[config.mk]
export PLATFORM = ihp-sg13g2
export DESIGN_NAME = stopwatch_ctrl_flat
export DESIGN_NICKNAME = d
export VERILOG_FILES = /design/src/rtl/stopwatch_ctrl_if.sv /design/src/rtl/stopwatch_ctrl.sv /design/src/flat_wrapper.sv
export SDC_FILE = /design/constraint.sdc
export NUM_CORES = 1
export LEC_CHECK = 0
export BUFFER_PORTS_ARGS = -buffer_cell sg13g2_buf_2
export CORE_UTILIZATION = 58
export DETAILED_ROUTE_END_ITERATION = 10
export PLACE_DENSITY_LB_ADDON = 0.15
export SYNTH_ARGS = -nofsm -noshare
export SYNTH_HDL_FRONTEND = slang
export SYNTH_SLANG_ARGS = --single-unit
[constraint.sdc]
create_clock -name clk -period 1.4 [get_ports clk]
set_input_delay 0.28 -clock clk [delete_from_list [all_inputs] [get_ports clk]]
set_output_delay 0.28 -clock clk [all_outputs]
set_load 0.01 [all_outputs]
[src/rtl/stopwatch_ctrl_if.sv]
// Stopwatch controller bus: debounced button pulses in, display and status out.
// Control pulses carry no valid/ready pair: each high cycle is one request and is always accepted.
interface stopwatch_ctrl_if;
    logic       start_stop;
    logic       lap_reset;
    logic [6:0] disp_cs;
    logic [5:0] disp_sec;
    logic [5:0] disp_min;
    logic       running;
    logic       frozen;
    logic       ovf;
    logic       tick;
    logic [1:0] state;

    modport master (
        output start_stop, lap_reset,
        input  disp_cs, disp_sec, disp_min, running, frozen, ovf, tick, state
    );

    modport slave (
        input  start_stop, lap_reset,
        output disp_cs, disp_sec, disp_min, running, frozen, ovf, tick, state
    );
endinterface

[src/rtl/stopwatch_ctrl.sv]
// Stopwatch controller: centisecond prescaler, mm:ss.cc count chain, start/stop/lap/clear FSM.
// Define SW_LAP_EN to build the LAP state and lap capture registers.
module stopwatch_ctrl #(
    parameter int TICK_DIV = 1000000,
    parameter int CNT_W    = 20
) (
    input logic clk,
    input logic rst,
    stopwatch_ctrl_if.slave bus
);
    typedef enum logic [1:0] {
        IDLE  = 2'd0,
        RUN   = 2'd1,
        LAP   = 2'd2,
        PAUSE = 2'd3
    } state_t;

    localparam logic [CNT_W-1:0] LAST = CNT_W'(TICK_DIV - 1);

    state_t           state_q;
    logic [CNT_W-1:0] presc_q;
    logic [6:0]       cs_q, cs_n;
    logic [5:0]       sec_q, sec_n;
    logic [5:0]       min_q, min_n;
    logic             wrap;
    logic             ovf_q;
    logic             running_q;
    logic             tick_w;

    // running_q mirrors RUN||LAP, so the prescaler only advances while counting.
    assign tick_w = running_q && (presc_q == LAST);

    always_comb begin
        cs_n  = cs_q;
        sec_n = sec_q;
        min_n = min_q;
        wrap  = 1'b0;
        if (tick_w) begin
            if (cs_q == 7'd99) begin
                cs_n = 7'd0;
                if (sec_q == 6'd59) begin
                    sec_n = 6'd0;
                    if (min_q == 6'd59) begin
                        min_n = 6'd0;
                        wrap  = 1'b1;
                    end else begin
                        min_n = min_q + 6'd1;
                    end
                end else begin
                    sec_n = sec_q + 6'd1;
                end
            end else begin
                cs_n = cs_q + 7'd1;
            end
        end
    end

`ifdef SW_LAP_EN
    logic [6:0] lap_cs_q;
    logic [5:0] lap_sec_q;
    logic [5:0] lap_min_q;
    logic       frozen_q;

    always_ff @(posedge clk) begin
        if (rst) begin
            state_q   <= IDLE;
            presc_q   <= '0;
            cs_q      <= '0;
            sec_q     <= '0;
            min_q     <= '0;
            ovf_q     <= 1'b0;
            running_q <= 1'b0;
            frozen_q  <= 1'b0;
            lap_cs_q  <= '0;
            lap_sec_q <= '0;
            lap_min_q <= '0;
        end else begin
            if (running_q) presc_q <= tick_w ? '0 : presc_q + 1'b1;
            cs_q  <= cs_n;
            sec_q <= sec_n;
            min_q <= min_n;
            if (wrap) ovf_q <= 1'b1;
            case (state_q)
                IDLE: begin
                    if (bus.start_stop) begin
                        state_q   <= RUN;
                        running_q <= 1'b1;
                    end
                end
                RUN, LAP: begin
                    if (bus.start_stop) begin
                        state_q   <= PAUSE;
                        running_q <= 1'b0;
                        frozen_q  <= 1'b0;
                    end else if (bus.lap_reset) begin
                        // Capture takes the post-tick value when the pulse lands on a tick.
                        state_q   <= LAP;
                        frozen_q  <= 1'b1;
                        lap_cs_q  <= cs_n;
                        lap_sec_q <= sec_n;
                        lap_min_q <= min_n;
                    end
                end
                PAUSE: begin
                    if (bus.start_stop) begin
                        state_q   <= RUN;
                        running_q <= 1'b1;
                    end else if (bus.lap_reset) begin
                        state_q   <= IDLE;
                        presc_q   <= '0;
                        cs_q      <= '0;
                        sec_q     <= '0;
                        min_q     <= '0;
                        ovf_q     <= 1'b0;
                        lap_cs_q  <= '0;
                        lap_sec_q <= '0;
                        lap_min_q <= '0;
                    end
                end
                default: state_q <= IDLE;
            endcase
        end
    end

    assign bus.disp_cs  = frozen_q ? lap_cs_q  : cs_q;
    assign bus.disp_sec = frozen_q ? lap_sec_q : sec_q;
    assign bus.disp_min = frozen_q ? lap_min_q : min_q;
    assign bus.frozen   = frozen_q;
`else
    always_ff @(posedge clk) begin
        if (rst) begin
            state_q   <= IDLE;
            presc_q   <= '0;
            cs_q      <= '0;
            sec_q     <= '0;
            min_q     <= '0;
            ovf_q     <= 1'b0;
            running_q <= 1'b0;
        end else begin
            if (running_q) presc_q <= tick_w ? '0 : presc_q + 1'b1;
            cs_q  <= cs_n;
            sec_q <= sec_n;
            min_q <= min_n;
            if (wrap) ovf_q <= 1'b1;
            case (state_q)
                IDLE: begin
                    if (bus.start_stop) begin
                        state_q   <= RUN;
                        running_q <= 1'b1;
                    end
                end
                RUN: begin
                    if (bus.start_stop) begin
                        state_q   <= PAUSE;
                        running_q <= 1'b0;
                    end
                end
                PAUSE: begin
                    if (bus.start_stop) begin
                        state_q   <= RUN;
                        running_q <= 1'b1;
                    end else if (bus.lap_reset) begin
                        state_q <= IDLE;
                        presc_q <= '0;
                        cs_q    <= '0;
                        sec_q   <= '0;
                        min_q   <= '0;
                        ovf_q   <= 1'b0;
                    end
                end
                default: state_q <= IDLE;
            endcase
        end
    end

    assign bus.disp_cs  = cs_q;
    assign bus.disp_sec = sec_q;
    assign bus.disp_min = min_q;
    assign bus.frozen   = 1'b0;
`endif

    assign bus.running = running_q;
    assign bus.ovf     = ovf_q;
    assign bus.tick    = tick_w;
    assign bus.state   = state_q;
endmodule

[src/flat_wrapper.sv]
// flat-port wrapper written by rule: the top's interface ports become plain ports
module stopwatch_ctrl_flat 
#(
    parameter int TICK_DIV = 1000000,
    parameter int CNT_W    = 20
)
  (clk, rst, bus_start_stop, bus_lap_reset, bus_disp_cs, bus_disp_sec, bus_disp_min, bus_running, bus_frozen, bus_ovf, bus_tick, bus_state);
  stopwatch_ctrl_if bus_i ();
  input logic clk;
  input logic rst;
  input wire logic [$bits(bus_i.start_stop)-1:0] bus_start_stop;
  input wire logic [$bits(bus_i.lap_reset)-1:0] bus_lap_reset;
  output wire logic [$bits(bus_i.disp_cs)-1:0] bus_disp_cs;
  output wire logic [$bits(bus_i.disp_sec)-1:0] bus_disp_sec;
  output wire logic [$bits(bus_i.disp_min)-1:0] bus_disp_min;
  output wire logic [$bits(bus_i.running)-1:0] bus_running;
  output wire logic [$bits(bus_i.frozen)-1:0] bus_frozen;
  output wire logic [$bits(bus_i.ovf)-1:0] bus_ovf;
  output wire logic [$bits(bus_i.tick)-1:0] bus_tick;
  output wire logic [$bits(bus_i.state)-1:0] bus_state;
  assign bus_i.start_stop = bus_start_stop;
  assign bus_i.lap_reset = bus_lap_reset;
  assign bus_disp_cs = bus_i.disp_cs;
  assign bus_disp_sec = bus_i.disp_sec;
  assign bus_disp_min = bus_i.disp_min;
  assign bus_running = bus_i.running;
  assign bus_frozen = bus_i.frozen;
  assign bus_ovf = bus_i.ovf;
  assign bus_tick = bus_i.tick;
  assign bus_state = bus_i.state;
  stopwatch_ctrl #(.TICK_DIV(TICK_DIV), .CNT_W(CNT_W)) u_core (.clk(clk), .rst(rst), .bus(bus_i));
endmodule
==> flow_summary.yaml, run 1 <==
die:
  die_area_sq_um: 14570
  initial_core_util_pct: 59.96
  nWellTaps: 0
  die_h_um: 120.7
  core_sq_um: 7105
  row_count: 22
  dieWidth_um: 120.7
  ios: 29
timing:
  setup_viol: 0
  period_share_pct: 97.39
  hold_viol: 0
  holdWs_ps: 197.9
  skew_ps: 7.827
  max_freq_ghz: 0.7334
  slew_headroom_pct: 88.01
  finalCriticalPeriod_ps: 1364
  tightestPinTransition_ps: 300.6
  drv_fanout: 0
  rsz0062_at_grt: "yes"
  report.final.slew_viol_count: 0
final_layout:
  n_fill_cell: 348
  design_area_sq_um: 5204
  fin_nets: 371
  layoutNonFillerInstCount: 370
  area_delta_synth_final_pct: 22.15
  drive_above_1_share_pct: 16.49
  num_antenna_cells: 0
worst_setup_path:
  crit_chain: "nand2b_1 > nor4_2 > nand3_1 > inv_1 > buf_2"
  crit_fanout: 5
  critPathLaunchType: "flip-flop"
  slowest_delay_ps: 230
  critPathKind: "flip-flop to output port"
  crit_arrival_ps: 1080
  cp-end-kind: "output port"
  rrSetupSlack_ps: 40
  slowest_stage: "dfrbpq_1"
  required_ps: 1120
routing:
  via_per_inst: 5.497
  drc: 0
  totalWireLength_um: 7237
  ant_nets: 0
  post_drt_wl_per_cell_um: 19.56
  drt_iter0_markers: 124
  num_vias: 2034
  first_pass_iters: 5
hold_path:
  hp-class: "primary input to flip-flop"
clock_network:
  clk_latency_ps: 230
  cts-htree-levels: 3
  cts-root-buf: "buf_4"
  cts_sinks: 43
  cts_buffers: 9
  clk_path_buf_depth: 2
  clk_pin_slew_ps: 40
  hold_buffers: 0
  cts_tree: "built"
place:
  dp_cells: 343
  portBuffers: 27
  gp_congestion: 0.5013
  dp_hpwl_um: 5403
  place_area_sq_um: 4875
status:
  status: "finished clean"
global_routing:
  grt.total_usage_pct: 7.167
  grt_pass1_wl_um: 11820
  overflow: 0
  grt_max_degree: 9
  antenna_found_initial: 0
  grt_pass1_vias: 2116
power_and_ir_drop:
  finalPower_mw: 2.265
  total_leakage_power_nw: 137.4
  power.density_nw_per_um2: 435.2
  irDropWorstVdd_mv: 5.450
yosys:
  synthFlopType: "dfrbpq_1"
  syn-cell-area_sq_um: 4260
  ys_ff_latch: 43
  ys_seq_area_share_pct: 49.45
  ys_types: 33
  avgSynthCellArea_sq_um: 16.39
  yosysWarnings: 1
  synthCells: 260
run:
  maxCapViolCount: 0
stage by stage:
| stage | setup WS, ps | setup TNS [ps] | utilization, % |
|---|---|---|---|
| after global placement | 134.8 | 0 | 68.62 |
| after CTS | 2.879 | 0 | 71.58 |
| final | 36.49 | 0 | 73.24 |
| after floorplan | 145.9 | 0 | - |
| after global routing | -131.5 | -230.9 | 73.24 |
| after detailed placement | 54.68 | 0 | 68.62 |
power breakdown:
group | internal, mW | switching (mW)
Combinational | 0.0189 | 0.0448
Sequential | 1.67 | 0.00573
Clock | 0.247 | 0.278
layer usage:
metal,global-route usage [%],vias to the layer above,share of wire (%),wire length (um)
Metal1,-,1108,-,-
Metal2,17.70,889,55,3983
Metal3,11.65,37,43,3111
Metal4,0,0,2.0,142
Metal5,0,-,0,0
cell type report:
cell class / count / area (sq um) / share of cell area (%)
inverters: 16 / 87.09 / 1.674
clock inverters: 5 / 27.22 / 0.5230
multi-input cells: 189 / 1947 / 37.41
tie cells: 44 / 319.3 / 6.137
repair buffers: 64 / 575.2 / 11.05
clock buffers: 9 / 130.6 / 2.510
flip-flops and latches: 43 / 2117 / 40.69
state kept, by name, summed over array words and instances (netlist names):
name,count
u_core.bus.disp_min,6
u_core.bus.running,1
u_core.bus.ovf,1
u_core.bus.state,2
u_core.bus.disp_cs,7
u_core.presc_q,20
u_core.bus.disp_sec,6
layout by cell type, fill, tap and decap left out, types with 5 or more instances in the layout:
cell / n
inv_1: 21
buf_4: 12
o21ai_1: 19
nor4_2: 5
tiehi: 43
dfrbpq_2: 6
buf_1: 28
nor3_1: 10
nor2_1: 29
nand2_1: 21
a21oi_1: 17
dfrbpq_1: 37
nand3b_1: 6
nand4_1: 15
and2_1: 6
xor2_1: 11
or4_1: 8
xnor2_1: 11
buf_2: 31
nand3_1: 13
cells by family (layout without fill, tap and decap cells):
family,Yosys count,after routing,synth area share [%]
AND/OR/NAND/NOR,129,129,29.56
XOR/XNOR,22,22,7.496
other,2,44,0.3407
buffers and inverters,26,94,4.855
AO/OA/AOI/OAI,38,38,8.305
flip-flops,43,43,49.45
path summary, 6_finish.rpt:
| check | to | start | cells past startpoint |
|---|---|---|---|
| max | bus_tick | u_core.presc_q[14] | 5 |
| min | u_core.bus.state[1] | rst | 2 |
| max reg2reg | u_core.bus.disp_min[3] | u_core.presc_q[17] | 7 |
| min reg2reg | u_core.bus.ovf | u_core.bus.ovf | 2 |
synthesized netlist by cell type, types with 3 or more instances:
master    number  area (sq um)
a21oi_1       17         154.2
and2_1         6         54.43
buf_1          4         29.03
buf_4          4         58.06
dfrbpq_1      43          2107
inv_1         16         87.09
nand2_1       22         159.7
nand3_1       13         117.9
nand3b_1       6         76.20
nand4_1       15         163.3
nor2_1        29         210.5
nor3_1        10         90.72
nor4_1         3         32.66
nor4_2         4         87.09
o21ai_1       19         172.4
or4_1          8         116.1
xnor2_1       11         159.7
xor2_1        11         159.7
critical path, delay by kind of cell (launching register included):
kind | cells | cell delay [ps]
flops | 1 | 230
simple gates | 3 | 490
buf+inv | 2 | 130
timing repair:
action,in CTS,in global routing
endpoints found under the setup margin,1,24
pin swaps,0,10
setup buffers,5,11
resized for setup,3,14
Note: power is estimated with default switching activity, not from simulation.
==> run 2, diff against run 1 <==
Clock period 1.4 ns to 1.3 ns, I/O delays scaled along.
==> flow_summary.yaml, run 2 (synthesized netlist as in run 1, its figures left out) <==
status:
  status: "finished, violations left"
  violations: "setup timing"
global_routing:
  grt.total_usage_pct: 7.110
  use_metal3_pct: 11.30
  grt_pass1_vias: 2050
  grt_max_degree: 9
  overflow: 0
  use_metal4_pct: 0.1636
  grt_busiest_layer: "Metal2"
  grt_pass1_wl_um: 11720
  grtUsagemetal2_pct: 17.73
  antenna_found_initial: 0
routing:
  drc: 0
  post_drt_wl_per_cell_um: 19.59
  via_per_inst: 5.668
  ant_nets: 0
  totalWireLength_um: 7328
  first_pass_iters: 4
  drt_iter0_markers: 121
  num_vias: 2120
power_and_ir_drop:
  clkPwrFrac_pct: 23.1
  total_leakage_power_nw: 142.2
  irDropWorstVdd_mv: 6.742
  p_sw_mw: 0.3473
  power_frac_seq_pct: 74.1
  sw_frac_of_total_pct: 14.29
  power.density_nw_per_um2: 464.3
  comb_power_share_pct: 2.7
  intPower_mw: 2.083
timing:
  max_freq_ghz: 0.7580
  skew_ps: 5.406
  period_share_pct: 101.5
  setup_viol: 3
  finalCriticalPeriod_ps: 1319
  report.final.slew_viol_count: 0
  slew_headroom_pct: 87.98
  rsz0062_at_grt: "yes"
  drv_fanout: 0
  hold_viol: 0
  tightestPinTransition_ps: 301.4
  holdWs_ps: 177.8
  setup_slack_ps: -19.32
clock_network:
  clk_latency_ps: 230
  cts-htree-levels: 3
  clk_pin_slew_ps: 40
  cts-root-buf: "buf_4"
  clk_path_buf_depth: 2
  hold_buffers: 0
  cts_sinks: 43
  cts_buffers: 9
  cts_tree: "built"
worst_setup_path:
  crit_fanout: 7
  critPathKind: "flip-flop to flip-flop"
  critPathLaunchType: "flip-flop"
  crit_arrival_ps: 1420
  cp-end-kind: "flip-flop"
  required_ps: 1400
die:
  die_h_um: 120.7
  dieWidth_um: 120.7
  die_area_sq_um: 14570
  row_count: 22
  ios: 29
  initial_core_util_pct: 59.96
  nWellTaps: 0
  core_sq_um: 7105
final_layout:
  regArea_sq_um: 2114
  layout_commonest_cell: "tiehi"
  num_antenna_cells: 0
  largest-register: "u_core.presc_q"
  final_cell_mix: "tiehi (43), dfrbpq_1 (39), buf_2 (36), nor2_1 (29), buf_1 (28)"
  multi_input_area_sq_um: 1960
  fin_nets: 375
  area_delta_synth_final_pct: 22.87
  largest_register_ffs: 20
  drive_above_1_share_pct: 17.65
  layoutNonFillerInstCount: 374
  n_fill_cell: 318
run:
  maxCapViolCount: 0
hold_path:
  hp-class: "primary input to flip-flop"
place:
  portBuffers: 27
  dp_hpwl_um: 5353
  dp_cells: 347
  gp_congestion: 0.5047
[run 2: changes by cell type in the layout (fill, tap and decap cells not counted), sizes merged]
cell  change
buf       +4
[run 2: per-stage QoR]
step           total power, mW  setup WS (ps)  utilization, %  area (sq um)  setup TNS, ps
2_1_floorplan            1.868          45.93               -          4565              0
3_3_place_gp             1.889          67.52           69.25          4921              0
3_5_place_dp             1.889          24.24           69.25          4921              0
4_1_cts                  2.448         -29.06           72.78          5171         -29.06
5_1_grt                  2.508         -142.7           73.67          5235          -1341
6_report                 2.430         -19.32           73.67          5235         -56.19
[run 2: critical path, cell delays in order (launching register included)]
cell and delay [ps]:
dfrbpq_1 220, nand2_2 90, nor4_2 160, buf_2 130, nand4_1 110, buf_4 130, buf_1 80, or4_1 200
a21oi_1 70
[run 2: per-layer routing]
| metal | wire length (um) | part of all wire (%) |
|---|---|---|
| Metal4 | 328 | 4.5 |
| Metal5 | 0 | 0 |
| Metal3 | 3179 | 43 |
| Metal2 | 3820 | 52 |
[run 2: layout make-up]
class / instances / area share (%)
clock inverters: 5 / 0.5199
tie cells: 44 / 6.101
flip-flops and latches: 43 / 40.38
inverters: 16 / 1.664
clock buffers: 9 / 2.496
multi-input cells: 189 / 37.44
repair buffers: 68 / 11.40
[run 2: final timing paths]
check	from	to	slack, ps	depth (start not counted)
hold reg to reg	u_core.bus.ovf	u_core.bus.ovf	290	2
hold / removal	rst	u_core.bus.running	180	2
setup / recovery	u_core.presc_q[4]	u_core.bus.disp_min[2]	-20	8
setup reg to reg	u_core.presc_q[4]	u_core.bus.disp_min[2]	-20	8
[run 2: power groups by stage]
stage          combinational, mW  clock, mW  sequential, mW
4_1_cts                   0.0643      0.583            1.80
6_report                  0.0662      0.562            1.80
5_1_grt                   0.0749      0.634            1.80
3_3_place_gp              0.0642          0            1.83
2_1_floorplan             0.0391          0            1.83
3_5_place_dp              0.0642          0            1.82
[run 2: repair_timing]
action,in CTS,in global routing
cloned,0,0
setup buffers,8,5
pin swaps,8,6
resized for setup,9,8
endpoints found under the setup margin,1,23
==> run 3, diff against run 2 <==
Settings changed: CORE_UTILIZATION 58 to 60, RECOVER_POWER from default to 100.
Clock period 1.3 ns to 1.7 ns, I/O delays scaled along.
==> flow_summary.yaml, run 3 (synthesized netlist as in run 1, its figures left out) <==
die:
  ios: 29
  die_area_sq_um: 14220
  die_h_um: 119.3
  initial_core_util_pct: 63.89
  row_count: 21
  core_sq_um: 6668
  nWellTaps: 0
  dieWidth_um: 119.3
worst_setup_path:
  r2r_end: "u_core.bus.disp_sec[3]"
  crit_top_cell: "nand4_1"
  critPathLaunchType: "flip-flop"
  required_ps: 1790
  crit_buf_inv: 2
  ff2ff_path_depth: 7
  cp-endpoint: "u_core.bus.disp_sec[3]"
  crit_fanout: 7
  r2r_start: "u_core.bus.running"
  rrSetupSlack_ps: 110
  crit_arrival_ps: 1680
  slowest_stage: "nand4_1"
  crit_chain: "nand4_1 > buf_2 > nor2_2 > nand4_1 > buf_4 > or4_1 > a21oi_1"
  cp-end-kind: "flip-flop"
  startpoint: "u_core.bus.running"
  worstSetupPathDepth: 7
  cp_top_family: "simple AND/OR/NAND/NOR gates"
  critPathKind: "flip-flop to flip-flop"
  slowest_delay_ps: 320
timing:
  hold_viol: 0
  skew_ps: 5.044
  setup_viol: 0
  holdWs_ps: 261.0
  drv_fanout: 0
  period_share_pct: 93.43
  tightestPinTransition_ps: 380.0
  finalCriticalPeriod_ps: 1588
  tns_ps: 0
  max_freq_ghz: 0.6296
  report.final.slew_viol_count: 0
  slew_headroom_pct: 84.84
final_layout:
  area_delta_synth_final_pct: 16.14
  num_antenna_cells: 0
  final_cell_mix: "dfrbpq_1 (43), tiehi (43), buf_1 (39), nor2_1 (29), nand2_1 (22)"
  utilization_pct: 74.20
  fin_nets: 351
  largest-register: "u_core.presc_q"
  drive_above_1_share_pct: 6.571
  design_area_sq_um: 4948
  largest_register_ffs: 20
place:
  dp_hpwl_um: 5479
  place_area_sq_um: 4814
  portBuffers: 27
  gp_congestion: 0.4856
routing:
  via_per_inst: 5.609
  ant_nets: 0
  post_drt_wl_per_cell_um: 19.88
  drt_iter0_markers: 109
  drc: 0
  num_vias: 1963
  totalWireLength_um: 6959
  first_pass_iters: 4
global_routing:
  grt_max_degree: 9
  grt.total_usage_pct: 7.258
  antenna_found_initial: 0
  grt_pass1_wl_um: 11710
  grt_pass1_vias: 2022
  overflow: 0
clock_network:
  cts-htree-levels: 3
  hold_buffers: 0
  cts-root-buf: "buf_4"
  clk_path_buf_depth: 2
  clk_pin_slew_ps: 50
  cts_tree: "built"
  clk_latency_ps: 220
  cts_sinks: 43
  cts_buffers: 9
power_and_ir_drop:
  total_leakage_power_nw: 127.7
  intPower_mw: 1.590
  power.density_nw_per_um2: 374.5
  power_frac_seq_pct: 74.6
  irDropWorstVdd_mv: 3.017
  p_sw_mw: 0.2624
  clkPwrFrac_pct: 23.0
  sw_frac_of_total_pct: 14.16
  comb_power_share_pct: 2.4
status:
  status: "finished clean"
hold_path:
  hp-class: "primary input to flip-flop"
run:
  maxCapViolCount: 0
run 3: cell count changes in the layout (fill, tap and decap cells not counted), moves of 2 or more:
cell      delta
nand2_1      +2
nand2_2      -2
dfrbpq_2     -4
buf_4        -2
dfrbpq_1     +4
buf_1       +11
buf_2       -32
run 3: power by group through the flow:
| stage | sequential [mW] | clock (mW) | combinational (mW) |
|---|---|---|---|
| after floorplan | 1.40 | 0 | 0.0299 |
| after global placement | 1.40 | 0 | 0.0440 |
| after detailed placement | 1.40 | 0 | 0.0445 |
| after CTS | 1.38 | 0.441 | 0.0447 |
| after global routing | 1.38 | 0.479 | 0.0526 |
| final | 1.38 | 0.426 | 0.0451 |
run 3: worst min path at each step:
stage                              start                   to  slack [ps]  cells after the start
after CTS                            rst  u_core.bus.state[1]         250                      2
after global placement    u_core.bus.ovf       u_core.bus.ovf         280                      2
after global routing                 rst  u_core.bus.state[1]         250                      2
after floorplan           u_core.bus.ovf       u_core.bus.ovf         300                      2
after detailed placement  u_core.bus.ovf       u_core.bus.ovf         290                      2
final                                rst  u_core.bus.state[1]         260                      2
run 3: area by class of cell:
cell class	instances	area, sq um
Clock buffer	9	130.6
Multi-Input combinational cell	189	1943
Sequential cell	43	2107
Tie cell	44	319.3
Fill cell	308	1720
Clock inverter	5	27.22
Timing Repair Buffer	44	333.9
Inverter	16	87.09
run 3: timing repair:
action / 4_1_cts / 5_1_grt
pin swaps: 1 / 1
setup buffers: 1 / 0
resized for setup: 0 / 2
endpoints found under the setup margin: 1 / 1
run 3: worst reg2reg max path: cells and delay by family (launching register included):
| kind | cells | stage delay, ps |
|---|---|---|
| DFF | 1 | 250 |
| AOI/OAI and AO/OA | 1 | 90 |
| buffers and inverters | 2 | 350 |
| and+or+nand+nor | 4 | 770 |
run 3: stage by stage:
stage               worst slack (ps)  std cells  total power, mW
global route                  -18.28        350            1.911
detailed placement             175.0        335            1.443
finish                         111.7        350            1.853
global placement               260.0        335            1.442
CTS                            113.3        350            1.866
floorplan                      429.2        302            1.428
run 3: metal layers:
layer	track usage, %	vias to the layer above	wire length [um]
Metal4	0	0	90
Metal3	11.28	29	3106
Metal2	18.61	865	3762
Metal5	0	-	0
Metal1	-	1069	-
